File: config.mk
export PLATFORM = asap7
export DESIGN_NAME = press_encoder_flat
export DESIGN_NICKNAME = d
export VERILOG_FILES = /design/src/rtl/press_encoder_pkg.sv /design/src/rtl/press_encoder_if.sv /design/src/rtl/press_encoder_tick_down_counter.sv /design/src/rtl/press_encoder.sv /design/src/flat_wrapper.sv
export SDC_FILE = /design/constraint.sdc
export NUM_CORES = 1
export LEC_CHECK = 0
export ABC_AREA = 1
export BUFFER_PORTS_ARGS = -buffer_cell BUFx2_ASAP7_75t_R
export CORE_MARGIN = 1.2
export CORE_UTILIZATION = 41
export CORNER = BC
export CTS_CLUSTER_DIAMETER = 5
export DETAILED_ROUTE_END_ITERATION = 8
export PLACE_DENSITY = 0.69
export SYNTH_ARGS = -nofsm -noshare
export SYNTH_HDL_FRONTEND = slang
export SYNTH_SLANG_ARGS = --single-unit
File: constraint.sdc
# times in ps, capacitances in fF
create_clock -name clk_1Hz -period 380 [get_ports clk_1Hz]
set_input_delay 57 -clock clk_1Hz [delete_from_list [all_inputs] [get_ports clk_1Hz]]
set_output_delay 57 -clock clk_1Hz [all_outputs]
set_load 5 [all_outputs]
File: src/rtl/press_encoder_pkg.sv
// Shared definitions for the press encoder: FSM state encodings, default
// press/gap durations and the parameter legality rules checked at elaboration.
package press_enc_pkg;

    typedef enum logic [1:0] {
        ST_IDLE  = 2'd0,
        ST_PRESS = 2'd1,
        ST_GAP   = 2'd2
    } state_t;

    localparam int DEF_SHORT_CYCLES = 2;
    localparam int DEF_LONG_CYCLES  = 5;
    localparam int DEF_GAP_CYCLES   = 3;
    localparam int DEF_CNT_W        = 8;

    // The duration counter must be able to hold the larger of the long
    // press length and the gap length.
    function automatic bit cnt_w_fits(input int cnt_w, input int long_cycles,
                                      input int gap_cycles);
        longint max_v;
        max_v = (long_cycles > gap_cycles) ? longint'(long_cycles) : longint'(gap_cycles);
        return (cnt_w >= 1) && (cnt_w <= 62) && (max_v < (longint'(1) << cnt_w));
    endfunction

    // All parameter constraints in one place.
    function automatic bit params_legal(input int short_cycles, input int long_cycles,
                                        input int gap_cycles, input int cnt_w);
        return (short_cycles >= 1) && (long_cycles > short_cycles) &&
               (gap_cycles >= 1) && cnt_w_fits(cnt_w, long_cycles, gap_cycles);
    endfunction

endpackage

File: src/rtl/press_encoder_if.sv
// Request/response bundle between a press-issuing controller and the press
// encoder.
//   req_valid, req_long : controller -> encoder, press request and its type
//   req_ready           : encoder -> controller, request can be accepted
//   inc, busy, done     : encoder -> controller, button level and status
//   abort               : controller -> encoder, only when PRESS_ENCODER_ABORT_EN
//                         is defined
interface press_encoder_if;
    logic req_valid;
    logic req_long;
    logic req_ready;
    logic inc;
    logic busy;
    logic done;
`ifdef PRESS_ENCODER_ABORT_EN
    logic abort;

    modport master (output req_valid, req_long, abort,
                    input  req_ready, inc, busy, done);
    modport slave  (input  req_valid, req_long, abort,
                    output req_ready, inc, busy, done);
`else
    modport master (output req_valid, req_long,
                    input  req_ready, inc, busy, done);
    modport slave  (input  req_valid, req_long,
                    output req_ready, inc, busy, done);
`endif
endinterface

File: src/rtl/press_encoder_tick_down_counter.sv
// tick_down_counter: CNT_W-bit loadable down-counter with a zero flag.
// Load has priority over decrement; decrement saturates at zero so the
// count never wraps.
//   clk, rst  : clock and synchronous active-high reset (count -> 0)
//   load      : load load_val on the next edge
//   load_val  : value to load
//   dec       : decrement on the next edge (ignored at zero)
//   zero      : count is zero
module tick_down_counter #(
    parameter int CNT_W = 8
) (
    input  logic             clk,
    input  logic             rst,
    input  logic             load,
    input  logic [CNT_W-1:0] load_val,
    input  logic             dec,
    output logic             zero
);

    logic [CNT_W-1:0] count_r;

    // Count register: reset, load, saturating decrement or hold.
    always_ff @(posedge clk) begin
        if (rst) begin
            count_r <= {CNT_W{1'b0}};
        end else if (load) begin
            count_r <= load_val;
        end else if (dec && (count_r != {CNT_W{1'b0}})) begin
            count_r <= count_r - CNT_W'(1);
        end else begin
            count_r <= count_r;
        end
    end

    assign zero = (count_r == {CNT_W{1'b0}});

endmodule

File: src/rtl/press_encoder.sv
// press_encoder: emits a short or long "inc" button press on request,
// followed by a mandatory release gap, then pulses done.
// With acceptance at the edge closing cycle 0 and press length N, gap G:
// inc=1 in cycles 1..N, inc=0 in N+1..N+G, done=1 and ready again in N+G+1.
//   clk_1Hz : sole clock
//   rst     : synchronous active-high reset
//   bus     : press_encoder_if slave (req_valid, req_long, req_ready, inc,
//             busy, done, and abort when PRESS_ENCODER_ABORT_EN is defined)
// Optional feature macro: PRESS_ENCODER_ABORT_EN -- abort in PRESS cuts the
// press short and starts a full-length gap.
module press_encoder
    import press_enc_pkg::*;
#(
    parameter int SHORT_CYCLES = DEF_SHORT_CYCLES,
    parameter int LONG_CYCLES  = DEF_LONG_CYCLES,
    parameter int GAP_CYCLES   = DEF_GAP_CYCLES,
    parameter int CNT_W        = DEF_CNT_W
) (
    input  logic           clk_1Hz,
    input  logic           rst,
    press_encoder_if.slave bus
);

    // Refuse to build with an inconsistent parameter set.
    if (!params_legal(SHORT_CYCLES, LONG_CYCLES, GAP_CYCLES, CNT_W)) begin : g_param_check
        $error("press_encoder: illegal SHORT/LONG/GAP_CYCLES or CNT_W");
    end

    // Counter reload values: a phase of D cycles counts D-1 down to 0.
    localparam logic [CNT_W-1:0] SHORT_M1 = CNT_W'(SHORT_CYCLES - 1);
    localparam logic [CNT_W-1:0] LONG_M1  = CNT_W'(LONG_CYCLES - 1);
    localparam logic [CNT_W-1:0] GAP_M1   = CNT_W'(GAP_CYCLES - 1);

    state_t           state_r;
    state_t           state_s;
    logic             load_s;
    logic [CNT_W-1:0] load_val_s;
    logic             dec_s;
    logic             done_s;
    logic             zero_s;
    logic             abort_s;
    logic             inc_r;
    logic             busy_r;
    logic             done_r;
    logic             req_ready_r;

`ifdef PRESS_ENCODER_ABORT_EN
    assign abort_s = bus.abort;
`else
    assign abort_s = 1'b0;
`endif

    tick_down_counter #(
        .CNT_W (CNT_W)
    ) u_cnt (
        .clk      (clk_1Hz),
        .rst      (rst),
        .load     (load_s),
        .load_val (load_val_s),
        .dec      (dec_s),
        .zero     (zero_s)
    );

    // Next-state and counter control for the IDLE -> PRESS -> GAP sequence.
    always_comb begin
        state_s    = state_r;
        load_s     = 1'b0;
        load_val_s = {CNT_W{1'b0}};
        dec_s      = 1'b0;
        done_s     = 1'b0;
        case (state_r)
            ST_IDLE: begin
                // req_long is only looked at here, at the accepting edge.
                if (bus.req_valid && req_ready_r) begin
                    load_s     = 1'b1;
                    load_val_s = bus.req_long ? LONG_M1 : SHORT_M1;
                    state_s    = ST_PRESS;
                end else begin
                    state_s    = ST_IDLE;
                end
            end
            ST_PRESS: begin
                // An abort enters the gap exactly as a natural press end does.
                if (abort_s || zero_s) begin
                    load_s     = 1'b1;
                    load_val_s = GAP_M1;
                    state_s    = ST_GAP;
                end else begin
                    dec_s      = 1'b1;
                end
            end
            ST_GAP: begin
                if (zero_s) begin
                    done_s     = 1'b1;
                    state_s    = ST_IDLE;
                end else begin
                    dec_s      = 1'b1;
                end
            end
            default: begin
                state_s = ST_IDLE;
            end
        endcase
    end

    // State and registered outputs; outputs decode the next state so they
    // line up with the state they describe.
    always_ff @(posedge clk_1Hz) begin
        if (rst) begin
            state_r     <= ST_IDLE;
            inc_r       <= 1'b0;
            busy_r      <= 1'b0;
            done_r      <= 1'b0;
            req_ready_r <= 1'b1;
        end else begin
            state_r     <= state_s;
            inc_r       <= (state_s == ST_PRESS);
            busy_r      <= (state_s != ST_IDLE);
            done_r      <= done_s;
            req_ready_r <= (state_s == ST_IDLE);
        end
    end

    assign bus.inc       = inc_r;
    assign bus.busy      = busy_r;
    assign bus.done      = done_r;
    assign bus.req_ready = req_ready_r;

endmodule

File: src/flat_wrapper.sv
// flat-port wrapper written by rule: the top's interface ports become plain ports
module press_encoder_flat import press_enc_pkg::*;
#(
    parameter int SHORT_CYCLES = DEF_SHORT_CYCLES,
    parameter int LONG_CYCLES  = DEF_LONG_CYCLES,
    parameter int GAP_CYCLES   = DEF_GAP_CYCLES,
    parameter int CNT_W        = DEF_CNT_W
)
  (clk_1Hz, rst, bus_req_valid, bus_req_long, bus_req_ready, bus_inc, bus_busy, bus_done);
  press_encoder_if bus_i ();
  input  logic clk_1Hz;
  input  logic rst;
  input wire logic [$bits(bus_i.req_valid)-1:0] bus_req_valid;
  input wire logic [$bits(bus_i.req_long)-1:0] bus_req_long;
  output wire logic [$bits(bus_i.req_ready)-1:0] bus_req_ready;
  output wire logic [$bits(bus_i.inc)-1:0] bus_inc;
  output wire logic [$bits(bus_i.busy)-1:0] bus_busy;
  output wire logic [$bits(bus_i.done)-1:0] bus_done;
  assign bus_i.req_valid = bus_req_valid;
  assign bus_i.req_long = bus_req_long;
  assign bus_req_ready = bus_i.req_ready;
  assign bus_inc = bus_i.inc;
  assign bus_busy = bus_i.busy;
  assign bus_done = bus_i.done;
  press_encoder #(.SHORT_CYCLES(SHORT_CYCLES), .LONG_CYCLES(LONG_CYCLES), .GAP_CYCLES(GAP_CYCLES), .CNT_W(CNT_W)) u_core (.clk_1Hz(clk_1Hz), .rst(rst), .bus(bus_i));
endmodule
==> results.cfg, run 1 <==
[sta]
hold_slack_ps = 41.4
timing.final.crit_share_pct = 62.3
setup-tns-final_ps = 0
min_period_ps = 237
slew_headroom_pct = 60.0
finClkSkew_ps = 1.76
worstMarginPinSlew_ps = 128
final-setup-viol-count = 0
final-max-slew-violation-count = 0
hold_violations = 0
timing.fmax_ghz = 4.23
rsz0062_at_grt = no

[finish]
syn_to_final_growth_pct = 11.9
diodes = 0
final_layout_size_suffix_gt1_share_pct = 39.1
finalNetCount = 115

[global_route]
grt_max_degree = 11
grt_pass1_wl_um = 320
overflow = 0
grt_pass1_vias = 792
grt_use_total_pct = 3.76

[synth]
yosysTopAreaCellShare_pct = 27.6
yosys_warnings = 1
yosys.cell_types.count = 21
async_flop_share_pct = 0
yosysMostFrequentCell = NAND2x2
ys_top_cells_by_count = 20 x NAND2x2, 16 x INVx1, 13 x DFFHQNx1, 8 x NAND3x1
syn_nets = 105
syn_inst = 101
ys.flop_type = DFFHQNx1
synthTopCellsByArea = DFFHQNx1 28%, NAND2x2 21%, NAND3x1 9.3%
synth_area_per_cell_um2 = 0.136
ys_seq_area_share_pct = 27.6
synth_area_um2 = 13.7
synth.largest_area_cell = DFFHQNx1
ys_seq_elements = 13

[clocking]
numCtsBuffers = 3
post_cts_resized = 0
hold_buffers = 0
cts_tree = built
cts-root-buf = BUFx2
clk_latency_ps = 31
htreeDepth = 1
clock_path_buffers = 2
clk_pin_slew_ps = 18
cts.sinks = 13
cts_setup_buffers = 0

[die]
fp.coreArea_um2 = 30.9
placement_rows = 20
start_util_pct = 44.5
dieArea_um2 = 67.1
die_h_um = 8.19
ios = 8
die_x_um = 8.19

[worst_setup_path]
path_delay_family = simple AND/OR/NAND/NOR gates
slowest_stage = AOI21x1
cp_data_arrival_time_ps = 259
path_buf_inv = 0
cpMostUsedCell = NAND2x2
reg2reg_depth = 7
worstPathMaxFanout = 10
path_class = flip-flop to flip-flop
crit_required_ps = 402
cp-start-kind = flip-flop
critPathMaxStageDelay_ps = 64
cp.depth = 7
end_kind = flip-flop
ff2ff_setup_slack_ps = 143
path_cells = NAND2x2 > NOR2x2 > NAND3x2 > NAND2x2 > AOI21x1 > NAND2x2 > NAND2x2

[drt]
dr.pass1.iters = 2
wire_per_inst_um = 1.16
viasPerCell = 4.97
drt_iter0_drc = 25
route.detailed.drc = 0
wirelength_um = 174
vias = 745
ant_nets = 0

[power]
power_density_nw_per_um2 = 25300
p_leak_uw = 0.00952
ir_drop_mv = 8.33

[place]
place_congestion = 0.484
portBuffers = 7
dp_hpwl_um = 143

[min_path]
hold_path.class = primary input to flip-flop
holdPathStages = 2

[job]
cap_viol_max_count = 0

[outcome]
status = completed
area by class of cell:
class	count	area, um2
clock buffer	4	0.292
fill	168	15.5
inverter	20	1.05
multi-input combinational	66	8.57
sequential	13	3.79
tap	40	1.17
timing repair buffer	7	0.510
report_power, final:
| group | internal [uW] | leakage [uW] | switching, uW |
|---|---|---|---|
| combinational | 86.0 | 0.00726 | 176 |
| clock | 14.0 | 0.000174 | 17.1 |
| sequential | 80.8 | 0.00209 | 15.6 |
per-stage QoR:
step | std cells | util (%) | cell area [um2] | power, uW | setup slack (ps)
6_report | 150 | 49.8 | 15.4 | 389 | 143
5_1_grt | 150 | 49.8 | 15.4 | 408 | 134
4_1_cts | 150 | 49.8 | 15.4 | 393 | 145
3_5_place_dp | 146 | 48.8 | 15.1 | 363 | 143
3_3_place_gp | 146 | 48.8 | 15.1 | 361 | 147
2_1_floorplan | 101 | - | 13.7 | 349 | 188
worst paths after layout:
check,from,to
worst max-delay path,u_core.u_cnt.count_r[0]$_SDFFE_PP0P_,u_core.u_cnt.count_r[7]$_SDFFE_PP0P_
worst min-delay path,rst,u_core.state_r[0]$_SDFF_PP0_
worst max register to register,u_core.u_cnt.count_r[0]$_SDFFE_PP0P_,u_core.u_cnt.count_r[7]$_SDFFE_PP0P_
worst min register to register,u_core.u_cnt.count_r[3]$_SDFFE_PP0P_,u_core.u_cnt.count_r[3]$_SDFFE_PP0P_
cells by family after synthesis:
kind of cell	count (synthesis)	synth area share (%)
and+or+nand+nor	49	47.5
xor gates and xnor gates	3	3.50
AOI/OAI and AO/OA	14	11.3
buffers and inverters	22	10.1
DFF	13	27.6
placed cells by master (no fill, tap or decap):
cell type   n
AND4x2      1
AO21x1      2
AOI21x1     6
BUFx2      11
DFFHQNx1   13
INVx1      16
INVx2       1
INVx3       2
INVx8       1
NAND2x1     7
NAND2x2    20
NAND3x1     8
NAND3x2     1
NOR2x1      7
NOR2x2      2
NOR3x1      2
OA21x2      1
OAI21x1     5
OR3x1       1
XOR2x2      3
layer usage:
| layer | track usage, % | up-vias | wire length, um |
|---|---|---|---|
| M5 | 1.89 | 0 | 7 |
| M7 | 0 | - | 0 |
| M6 | 0 | 0 | 0 |
| M2 | 7.39 | 392 | 69 |
| M3 | 7.75 | 19 | 89 |
| M1 | - | 325 | - |
| M4 | 1.34 | 9 | 8 |
registers in the layout (all words and copies together), names as in the netlist:
name	flops
u_core.bus.busy	1
u_core.bus.req_ready	1
u_core.bus.done	1
u_core.state_r	2
u_core.u_cnt.count_r	8
No activity file was read; power rests on OpenSTA's default activity.
==> run 2, diff against run 1 <==
- PLACE_DENSITY: 0.69 -> 0.71
- clock period: 380 -> 212 ps (I/O delays scaled with it)
==> results.cfg, run 2 (synthesized netlist as in run 1, its figures left out) <==
[sta]
timing.final.crit_share_pct = 88.9
setup-tns-final_ps = 0
timing.fmax_ghz = 5.31
hold_slack_ps = 13.3
finClkSkew_ps = 3.35
min_period_ps = 188
slew_headroom_pct = 73.9
worstMarginPinSlew_ps = 83.6
final-setup-viol-count = 0
hold_violations = 0
final-max-slew-violation-count = 0
rsz0062_at_grt = no

[global_route]
grtUsagem2_pct = 7.22
use_m4_pct = 1.83
grt_pass1_wl_um = 319
grt_pass1_vias = 790
grt_max_degree = 10
overflow = 0
grt-busiest-layer = M3
grt_use_total_pct = 3.77
grt_use_m3_pct = 7.93

[place]
placed_cells = 151
place_congestion = 0.475
placed_area_um2 = 15.5
dp_hpwl_um = 149
portBuffers = 7

[finish]
multi_input_area_um2 = 8.57
finalNetCount = 120
top_regs = u_core.u_cnt.count_r (8), u_core.state_r (2)
fillCellCount = 175
diodes = 0
stdcell_count = 155
final_cell_mix = 20 x NAND2x2, 16 x INVx1, 13 x DFFHQNx1
syn_to_final_growth_pct = 16.2
regMostFlops = u_core.u_cnt.count_r
final_area_um2 = 16.0
final_layout_size_suffix_gt1_share_pct = 41.7
final_common_cell = NAND2x2
ff_latch_area_um2 = 3.79
largest_reg_flops = 8

[clocking]
htreeDepth = 1
hold_buffers = 0
cts_tree = built
numCtsBuffers = 3
clock_path_buffers = 2
cts.sinks = 13
post_cts_resized = 0
cts_setup_buffers = 0
cts-root-buf = BUFx2
clk_pin_slew_ps = 21
clk_latency_ps = 32

[die]
dieArea_um2 = 67.1
die_x_um = 8.19
start_util_pct = 44.5
fp.coreArea_um2 = 30.9
placement_rows = 20
die_h_um = 8.19
ios = 8

[drt]
ant_nets = 0
drt_iter0_drc = 10
vias = 774
dr.pass1.iters = 2
wire_per_inst_um = 1.15
viasPerCell = 4.99
route.detailed.drc = 0
wirelength_um = 179

[worst_setup_path]
timing.rr.end = u_core.u_cnt.count_r[7]$_SDFFE_PP0P_
worstPathMaxFanout = 8
reg2reg_from = u_core.u_cnt.count_r[1]$_SDFFE_PP0P_
cp-start-kind = flip-flop
crit_required_ps = 242
ff2ff_setup_slack_ps = 24
endpoint = u_core.u_cnt.count_r[7]$_SDFFE_PP0P_
path_class = flip-flop to flip-flop
cp-startpoint = u_core.u_cnt.count_r[1]$_SDFFE_PP0P_
cp_data_arrival_time_ps = 218
reg2reg_depth = 6
end_kind = flip-flop

[min_path]
hold_path.class = primary input to flip-flop

[outcome]
status = completed

[power]
p_sw_uw = 384
power_density_nw_per_um2 = 47200
power_frac_seq_pct = 22.5
pwr-share-clk_pct = 11.1
p_leak_uw = 0.0101
p_int_uw = 371
comb_power_share_pct = 66.4
ir_drop_mv = 21.7
finalPower_uw = 755
swShare_pct = 50.9

[job]
cap_viol_max_count = 0
==> run 2: power groups by stage <==
stage	Sequential, uW	Combinational, uW	Clock, uW
5_1_grt	172	525	87.8
6_report	170	501	84.2
4_1_cts	170	505	85.9
2_1_floorplan	174	451	0
3_3_place_gp	173	501	0
3_5_place_dp	174	505	0
==> run 2: area by class of cell <==
cell class | instances | share of cell area, %
repair buffers | 12 | 5.93
well taps | 40 | 7.30
clock buffers | 4 | 2.83
inverters | 20 | 6.57
multi-input cells | 66 | 53.6
flip-flops and latches | 13 | 23.7
==> run 2: layer usage <==
metal | vias to the layer above | share of wire, % | routed length, um
M1 | 335 | - | -
M2 | 406 | 39 | 70
M3 | 24 | 51 | 91
M4 | 9 | 5.0 | 9
M5 | 0 | 4.5 | 8
M6 | 0 | 0 | 0
M7 | - | 0 | 0
==> run 2: metrics by stage <==
stage,setup WS (ps),utilization (%)
finish,23.6,51.7
global route,13.6,51.7
CTS,22.7,51.7
detailed placement,21.4,50.2
global placement,24.6,50.2
floorplan,19.7,-
==> run 2: how the worst min path moves through the flow <==
| stage | end | cells after the start | start | slack [ps] |
|---|---|---|---|---|
| after global routing | u_core.state_r[0]$_SDFF_PP0_ | 2 | rst | 13 |
| after detailed placement | u_core.state_r[0]$_SDFF_PP0_ | 2 | rst | 51 |
| after global placement | u_core.state_r[0]$_SDFF_PP0_ | 2 | rst | 51 |
| after CTS | u_core.state_r[0]$_SDFF_PP0_ | 2 | rst | 13 |
| final | u_core.state_r[0]$_SDFF_PP0_ | 2 | rst | 13 |
| after floorplan | u_core.state_r[0]$_SDFF_PP0_ | 2 | rst | 48 |
==> run 2: worst max-delay path: stages, from the launching register on <==
cell and delay, ps:
DFFHQNx1 50, NAND2x2 20, NOR2x2 21, AOI21x1 17, NOR3x1 40, NAND3x1 28
NAND2x2 7
==> run 3, diff against run 2 <==
- ABC_CLOCK_PERIOD_IN_PS: not set -> 212
- CORE_MARGIN: 1.2 -> not set
- CORE_UTILIZATION: 41 -> 45
- PLACE_DENSITY: 0.71 -> 0.76
==> results.cfg, run 3 (synthesized netlist as in run 1, its figures left out) <==
[drt]
wl_m4_um = 9
dr.pass1.iters = 2
highest_layer = M5
vias = 768
wire_per_inst_um = 1.17
wirelength_um = 181
drt-m2-wl_um = 66
ant_nets = 0
drt_iter0_drc = 12
wl_m3_um = 99
viasPerCell = 4.95
route.detailed.drc = 0

[sta]
final-setup-viol-count = 0
min_period_ps = 191
slew_headroom_pct = 73.8
hold_violations = 0
setup-tns-final_ps = 0
final-max-slew-violation-count = 0
timing.final.crit_share_pct = 90.3
finClkSkew_ps = 1.96
worstMarginPinSlew_ps = 83.9
rsz0062_at_grt = no
timing.fmax_ghz = 5.22

[worst_setup_path]
path_class = flip-flop to flip-flop
critPathMaxStageDelay_ps = 49
reg2reg_from = u_core.u_cnt.count_r[1]$_SDFFE_PP0P_
cp.depth = 8
path_delay_family = simple AND/OR/NAND/NOR gates
cp_data_arrival_time_ps = 214
slowest_stage = DFFHQNx1
reg2reg_depth = 8
worstPathMaxFanout = 7
crit_required_ps = 234
ff2ff_setup_slack_ps = 21
cpMostUsedCell = NAND2x2
cp-start-kind = flip-flop
cp-startpoint = u_core.u_cnt.count_r[1]$_SDFFE_PP0P_
endpoint = u_core.u_cnt.count_r[5]$_SDFFE_PP0P_
end_kind = flip-flop
path_buf_inv = 1
timing.rr.end = u_core.u_cnt.count_r[5]$_SDFFE_PP0P_
path_cells = NAND2x2 > NOR2x2 > AOI21x1 > NOR2x1 > AOI21x1 > BUFx3 > NAND2x2 > NAND2x2

[clocking]
post_cts_resized = 0
cts.sinks = 13
clk_pin_slew_ps = 17
cts_setup_buffers = 0
clk_latency_ps = 30
cts-root-buf = BUFx2
cts_tree = built
numCtsBuffers = 3
clock_path_buffers = 2
hold_buffers = 0
htreeDepth = 1

[die]
dieArea_um2 = 56.7
die_h_um = 7.53
die_x_um = 7.53
fp.coreArea_um2 = 29.5
placement_rows = 20
ios = 8
start_util_pct = 46.7

[global_route]
grt_pass1_wl_um = 325
grt_pass1_vias = 792
grt_use_total_pct = 4.43
grt_max_degree = 10
overflow = 0

[finish]
final_util_pct = 53.7
largest_reg_flops = 8
finalNetCount = 120
fillCellCount = 177
regMostFlops = u_core.u_cnt.count_r
final_layout_size_suffix_gt1_share_pct = 41.7
top_regs = u_core.u_cnt.count_r (8), u_core.state_r (2)
syn_to_final_growth_pct = 15.1
final_common_cell = NAND2x2
diodes = 0
final_cell_mix = 20 x NAND2x2, 16 x INVx1, 13 x DFFHQNx1

[min_path]
hold_path.class = primary input to flip-flop

[outcome]
status = completed

[place]
dp_hpwl_um = 153
portBuffers = 7
place_congestion = 0.475

[power]
p_leak_uw = 0.00992
ir_drop_mv = 17.7
power_density_nw_per_um2 = 46000

[job]
cap_viol_max_count = 0
-- run 3: how the worst min path moves through the flow --
stage                     startpoint                           end  slack (ps)  cells after the start
final                            rst  u_core.state_r[1]$_SDFF_PP0_          16                      2
after global routing             rst  u_core.state_r[1]$_SDFF_PP0_          15                      2
after CTS                        rst  u_core.state_r[1]$_SDFF_PP0_          16                      2
after detailed placement         rst  u_core.state_r[1]$_SDFF_PP0_          50                      2
after global placement           rst  u_core.state_r[1]$_SDFF_PP0_          50                      2
after floorplan                  rst  u_core.state_r[0]$_SDFF_PP0_          48                      2
-- run 3: layout make-up --
type	instances	area, um2	share of cell area (%)
Clock buffer	4	0.292	1.84
Tap cell	40	1.17	7.37
Sequential cell	13	3.79	24.0
Inverter	20	1.05	6.64
Timing Repair Buffer	12	0.948	5.99
Multi-Input combinational cell	66	8.57	54.2
-- run 3: worst reg2reg max path, delay by kind of cell (launching register included) --
| kind | cells | stage delay, ps |
|---|---|---|
| AOI/OAI and AO/OA | 2 | 30 |
| buffers and inverters | 1 | 28 |
| DFF | 1 | 49 |
| and+or+nand+nor | 5 | 77 |
-- run 3: stage by stage --
step	instance area [um2]	hold WS (ps)	setup WS [ps]	std cells	power (uW)
global placement	15.5	50.3	23.0	151	674
floorplan	13.7	48.4	19.7	101	626
finish	15.8	16.4	20.6	155	727
detailed placement	15.5	50.3	19.1	151	681
CTS	15.8	15.8	20.1	155	734
global route	15.8	15.4	12.6	155	756
-- run 3: metal layers --
layer / GRT usage, % / up-vias
M1: - / 335
M2: 9.21 / 406
M3: 9.23 / 20
M4: 1.15 / 7
M5: 1.98 / 0
M6: 0 / 0
M7: 0 / -
-- run 3: power breakdown --
part	internal [uW]	switching, uW
logic	176	326
clock network	25.1	30.7
registers	145	25.6
